## config.mk

```make
export PLATFORM = ihp-sg13g2
export DESIGN_NAME = ram_pattern_seq
export DESIGN_NICKNAME = d
export VERILOG_FILES = /design/src/rtl/ram_pattern_seq.sv
export SDC_FILE = /design/constraint.sdc
export NUM_CORES = 2
export LEC_CHECK = 0
export BUFFER_PORTS_ARGS = -buffer_cell sg13g2_buf_2
export CAP_MARGIN = 20
export CORE_UTILIZATION = 55
export DETAILED_ROUTE_END_ITERATION = 12
export PLACE_DENSITY = 0.82
export RECOVER_POWER = 25
export SYNTH_ARGS = -nofsm -noshare
export SYNTH_HDL_FRONTEND = slang
export SYNTH_SLANG_ARGS = --single-unit
```

## constraint.sdc

```tcl
create_clock -name sys_clk -period 2.1 [get_ports sys_clk]
set_input_delay 0.42 -clock sys_clk [delete_from_list [all_inputs] [get_ports sys_clk]]
set_output_delay 0.42 -clock sys_clk [all_outputs]
set_load 0.01 [all_outputs]
```

## src/rtl/ram_pattern_seq.sv

```systemverilog
// ram_pattern_seq
//   Fills an inferred single-port RAM with a seed-derived pattern on start,
//   then reads it back cyclically, one word every RD_DIV clocks. A key pulse
//   toggles pause/resume of the readback.
// Ports:
//   sys_clk, rst       clock, asynchronous active-high reset
//   start              latch pattern/seed and (re)start the fill
//   key_flag           pause/resume toggle while reading
//   pattern, seed      fill pattern select and seed, sampled with start
//   q, q_valid         last word read and its one-cycle update strobe
//   rd_addr            address of the word on q
//   busy, fill_done    fill in progress / last fill write this cycle
//   state              0 IDLE, 1 FILL, 2 READ, 3 PAUSE
module ram_pattern_seq #(
  parameter int DATA_W = 8,
  parameter int ADDR_W = 8,
  parameter int DEPTH  = 256,
  parameter int RD_DIV = 50_000_000
) (
  input  logic              sys_clk,
  input  logic              rst,
  input  logic              start,
  input  logic              key_flag,
  input  logic [1:0]        pattern,
  input  logic [DATA_W-1:0] seed,
  output logic [DATA_W-1:0] q,
  output logic              q_valid,
  output logic [ADDR_W-1:0] rd_addr,
  output logic              busy,
  output logic              fill_done,
  output logic [1:0]        state
);

  localparam int DIV_W = (RD_DIV > 1) ? $clog2(RD_DIV) : 1;
  localparam logic [ADDR_W-1:0] LAST_ADDR = ADDR_W'(DEPTH - 1);
  localparam logic [DIV_W-1:0]  DIV_LAST  = DIV_W'(RD_DIV - 1);

  typedef enum logic [1:0] {
    S_IDLE  = 2'd0,
    S_FILL  = 2'd1,
    S_READ  = 2'd2,
    S_PAUSE = 2'd3
  } state_t;

  state_t            state_q, state_d;
  logic [ADDR_W-1:0] addr_q, addr_d;
  logic [DIV_W-1:0]  div_q, div_d;
  logic [1:0]        pat_q, pat_d;
  logic [DATA_W-1:0] seed_q, seed_d;
  logic [DATA_W-1:0] q_q;
  logic              q_valid_q;
  logic [ADDR_W-1:0] rd_addr_q;

  logic              we, re;
  logic [DATA_W-1:0] wdata, addr_ext;
  logic [ADDR_W-1:0] addr_inc;

  logic [DATA_W-1:0] mem [DEPTH];

  always_comb begin
    state_d  = state_q;
    addr_d   = addr_q;
    div_d    = div_q;
    pat_d    = pat_q;
    seed_d   = seed_q;
    we       = 1'b0;
    re       = 1'b0;
    addr_ext = DATA_W'(addr_q);
    addr_inc = (addr_q == LAST_ADDR) ? '0 : addr_q + 1'b1;

    case (pat_q)
      2'd0:    wdata = addr_ext + seed_q;
      2'd1:    wdata = seed_q - addr_ext;
      2'd2:    wdata = seed_q;
      default: wdata = addr_ext ^ seed_q;
    endcase

    // start outranks key_flag everywhere except during the fill itself
    if (start && state_q != S_FILL) begin
      state_d = S_FILL;
      addr_d  = '0;
      pat_d   = pattern;
      seed_d  = seed;
    end else begin
      case (state_q)
        S_FILL: begin
          we = 1'b1;
          if (addr_q == LAST_ADDR) begin
            state_d = S_READ;
            addr_d  = '0;
            div_d   = '0;
          end else begin
            addr_d = addr_q + 1'b1;
          end
        end
        S_READ: begin
          // divider keeps counting in the cycle that pauses, so a resume
          // lands back on the same phase it left
          re    = (div_q == '0);
          div_d = (div_q == DIV_LAST) ? '0 : div_q + 1'b1;
          if (re) addr_d = addr_inc;
          if (key_flag) state_d = S_PAUSE;
        end
        S_PAUSE: begin
          if (key_flag) state_d = S_READ;
        end
        default: ;
      endcase
    end
  end

  always_ff @(posedge sys_clk or posedge rst) begin
    if (rst) begin
      state_q   <= S_IDLE;
      addr_q    <= '0;
      div_q     <= '0;
      pat_q     <= '0;
      seed_q    <= '0;
      q_q       <= '0;
      q_valid_q <= 1'b0;
      rd_addr_q <= '0;
    end else begin
      state_q   <= state_d;
      addr_q    <= addr_d;
      div_q     <= div_d;
      pat_q     <= pat_d;
      seed_q    <= seed_d;
      q_valid_q <= re;
      if (re) begin
        q_q       <= mem[addr_q];
        rd_addr_q <= addr_q;
      end
    end
  end

  // RAM array is deliberately outside the reset domain
  always_ff @(posedge sys_clk) begin
    if (we) mem[addr_q] <= wdata;
  end

  assign q         = q_q;
  assign q_valid   = q_valid_q;
  assign rd_addr   = rd_addr_q;
  assign busy      = (state_q == S_FILL);
  assign fill_done = (state_q == S_FILL) && (addr_q == LAST_ADDR);
  assign state     = state_q;

endmodule

```

==> results.toml <==
[outcome]
status = "finished, violations left"
violations = "fanout limit, setup timing"

[cells_and_area]
design_area_um2 = 245000
area_delta_synth_final_pct = 26.9
nNetsFinal = 13400
fillers = 12700
drive_gt1_share_pct = 15.0
post-route-util_pct = 70.2

[timing]
timing.final.crit_share_pct = 125
fin_crit_ns = 2.62
clock.fmax_mhz = 381
skew_ns = 0.0193
drv_fanout = 2
setup_viol = 1801
rsz0062_at_grt = "yes"
setup_ws_ns = -0.523
whs_ns = 0.168
maxSlewHeadroom_pct = 74.0
tightestPinTransition_ns = 0.652
final_max_slew_viol_count = 0
hold_viol = 0

[global_route]
grt_pass1_vias = 91500
grt_pass1_wl_mm = 781
top_usage_layer = "Metal2"
antenna_found_initial = 3
metal2_usage_pct = 42.4
metal3_usage_pct = 22.8
grt_max_degree = 17
overflow = 0
grt_use_metal4_pct = 5.07
gr-usage-all-layers_pct = 17.1

[worst_setup_path]
max_stage_delay_ns = 0.23
worst-path-buf-inv = 8
cp_max_fo = 8
slowest_stage = "o21ai_1"
startpoint_type = "register"
r2r_slack_ns = -0.52
ff2ff_path_depth = 17
worstSetupPathType = "reg2reg"
cp_top_family = "buffers and inverters"
worst_ep_arrival_time_ns = 2.95
r2r-start = "addr_ext[0]"
endpoint_kind = "register"
cpMostUsedCell = "buf_1"
crit_chain = "buf_8 -> buf_4 -> nor3_2 -> o21ai_1 -> nand2_2 -> nor4_2 -> buf_2 -> or4_1 -> buf_1 -> buf_1 -> a21o_1 -> a21oi_2 -> nor2_2 -> buf_8 -> buf_4 -> buf_1 -> a22oi_1"
reg2reg_to = "mem[247][6]"
required_ns = 2.43

[yosys]
synthesis.instances = 9951
yosysUniqueCellTypes = 40
ys_dominant_reg_cell = "dfrbpq_1"
yosysWarnings = 1
syn_area_um2 = 193000
yosysSeqAreaShare_pct = 53.6
synth_seq_cells = 2111
avgSynthCellArea_um2 = 19.4

[cts]
cts.sinks = 2111
cts_tree = "built"
cts_buffers = 345
cts_root_buf = "buf_16"
ctsLongestPathBuffers = 4
clock_latency_ns = 0.47
postCtsHoldBufs = 0
clk_pin_slew_ns = 0.03
h-tree-depth = 6

[place]
gp_congestion = 0.567
io_buffers = 34
hpwl_mm = 354
placed_area_um2 = 221000

[route]
avgRoutedWirePerCell_um = 44.7
finalWirelength_mm = 600
drcViolationCount = 0
dr.pass1.iters = 5
drt_iter0_markers = 14000
via_per_inst = 7.68
drtAntennaViolNets = 0
vias = 103000

[floorplan]
die_w_um = 627
ios = 35
initial_core_util_pct = 55.3
die_h_um = 627
taps = 0
core_um2 = 349000
rows = 156
dieArea_um2 = 393000

[power_and_ir_drop]
seq_power_share_pct = 35.9
powerDensity_nw_per_um2 = 891
clock_power_share_pct = 18.0
p_comb_share_pct = 46.0
leakagePower_nw = 8960
ir_worst_vdd_mv = 45.2
power.switching_mw = 68.6
swShare_pct = 31.5
p_int_mw = 150

[hold_path]
holdPathEnd = "pat_q[0]"
hold-path-cell-count = 3
min_path_type = "in2reg"
min_from = "pattern[0]"

[run]
cap_violations = 0
## worst max path at each step
stage / startpoint / endpoint / slack [ns] / depth (start not counted)
3_3_place_gp: addr_ext[1] / q[1] / -0.24 / 12
4_1_cts: addr_ext[0] / mem[20][7] / -0.16 / 17
3_5_place_dp: addr_ext[0] / mem[109][7] / -0.50 / 16
2_1_floorplan: pat_q[0] / mem[18][4] / 0.08 / 16
5_1_grt: addr_ext[1] / mem[10][4] / -0.65 / 16
6_report: addr_ext[0] / mem[247][6] / -0.52 / 17
## cell families after synthesis
family,after synthesis,share of synthesized area [%]
other cells,1,0.00376
buf+inv,1512,8.69
mux,674,13.0
xor+xnor,40,0.301
simple gates,3172,12.4
compound gates,2441,12.0
flops,2111,53.6
## power groups by stage
stage          Combinational, mW  Clock, mW  Sequential, mW
4_1_cts                     85.6       38.3            77.2
5_1_grt                      103       40.2            78.9
6_report                     100       39.3            78.4
3_3_place_gp                74.6          0            76.6
3_5_place_dp                76.8          0            77.3
2_1_floorplan               54.0          0            75.4
## tightest hold or removal path, cell delays in order
cell and delay [ns]:
buf_2 0.08, nand2_1 0.04, o21ai_1 0.04
## repair_timing
| item | 4_1_cts | 5_1_grt |
|---|---|---|
| setup buffers | 54 | 61 |
| pin swaps | 259 | 196 |
| resized for setup | 450 | 230 |
| endpoints found under the setup margin | 1738 | 1834 |
## registers in the layout, summed over array words and instances, names as in the netlist
register / flops
q_valid: 1
seed_q: 8
addr_ext: 8
div_q: 26
pat_q: 2
state: 2
mem: 2048
q: 8
rd_addr: 8
## synth_stat cells, types with 15 or more instances
| master | n | share of area (%) |
|---|---|---|
| buf_4 | 145 | 1.1 |
| buf_16 | 79 | 1.9 |
| a22oi_1 | 518 | 2.9 |
| buf_8 | 76 | 0.93 |
| and2_1 | 22 | 0.10 |
| xor2_1 | 20 | 0.15 |
| a21oi_1 | 182 | 0.86 |
| nand2_1 | 2277 | 8.6 |
| mux4_1 | 646 | 13 |
| mux2_1 | 28 | 0.26 |
| inv_1 | 255 | 0.72 |
| nor3_1 | 204 | 0.96 |
| nand2b_1 | 15 | 0.071 |
| dfrbpq_1 | 2111 | 54 |
| o21ai_1 | 1718 | 8.1 |
| buf_1 | 433 | 1.6 |
| nand3_1 | 39 | 0.18 |
| buf_2 | 523 | 2.5 |
| nor2_1 | 545 | 2.1 |
| xnor2_1 | 20 | 0.15 |
## per-stage QoR
step / power, mW / cells / setup WS [ns] / TNS, ns
floorplan: 129 / 12000 / 0.0827 / 0
global placement: 151 / 13000 / -0.239 / -53.34
detailed placement: 154 / 13000 / -0.502 / -428.33
CTS: 201 / 13400 / -0.158 / -96.69
global route: 222 / 13400 / -0.645 / -611.39
finish: 218 / 13400 / -0.523 / -473.45
## final cells by class
type / instances / area (µm²) / area share [%]
diodes: 3 / 16.3 / 0.00667
tie cells: 2048 / 14900 / 6.07
inverters: 256 / 1400 / 0.572
clock buffers: 369 / 16700 / 6.83
flip-flops and latches: 2111 / 103000 / 42.2
repair buffers: 2319 / 34700 / 14.2
clock inverters: 1 / 5.44 / 0.00222
multi-input cells: 6327 / 73700 / 30.1
## per-layer routing
metal	share of wire (%)	routed length [µm]
Metal3	36	213000
Metal5	1.1	6780
Metal4	19	114000
Metal2	44	266000
## cells in the final DEF (no fill, tap or decap), types with 10 or more instances in the layout
| cell | count |
|---|---|
| mux2_1 | 26 |
| buf_2 | 349 |
| mux4_1 | 646 |
| buf_8 | 434 |
| nand2_2 | 63 |
| tiehi | 2048 |
| nor2_2 | 17 |
| nand4_1 | 10 |
| nand3_1 | 39 |
| a21oi_1 | 181 |
| xor2_1 | 20 |
| nor3_2 | 96 |
| o21ai_1 | 1718 |
| nor3_1 | 111 |
| buf_4 | 486 |
| buf_16 | 543 |
| nand2b_1 | 14 |
| a21o_1 | 11 |
| nand2_1 | 2215 |
| dfrbpq_1 | 2103 |
| inv_1 | 255 |
| and2_1 | 21 |
| nor2_1 | 530 |
| xnor2_1 | 20 |
| nor2b_1 | 13 |
| buf_1 | 876 |
| a221oi_1 | 11 |
| a22oi_1 | 518 |
Note: power is estimated with default switching activity, not from simulation.
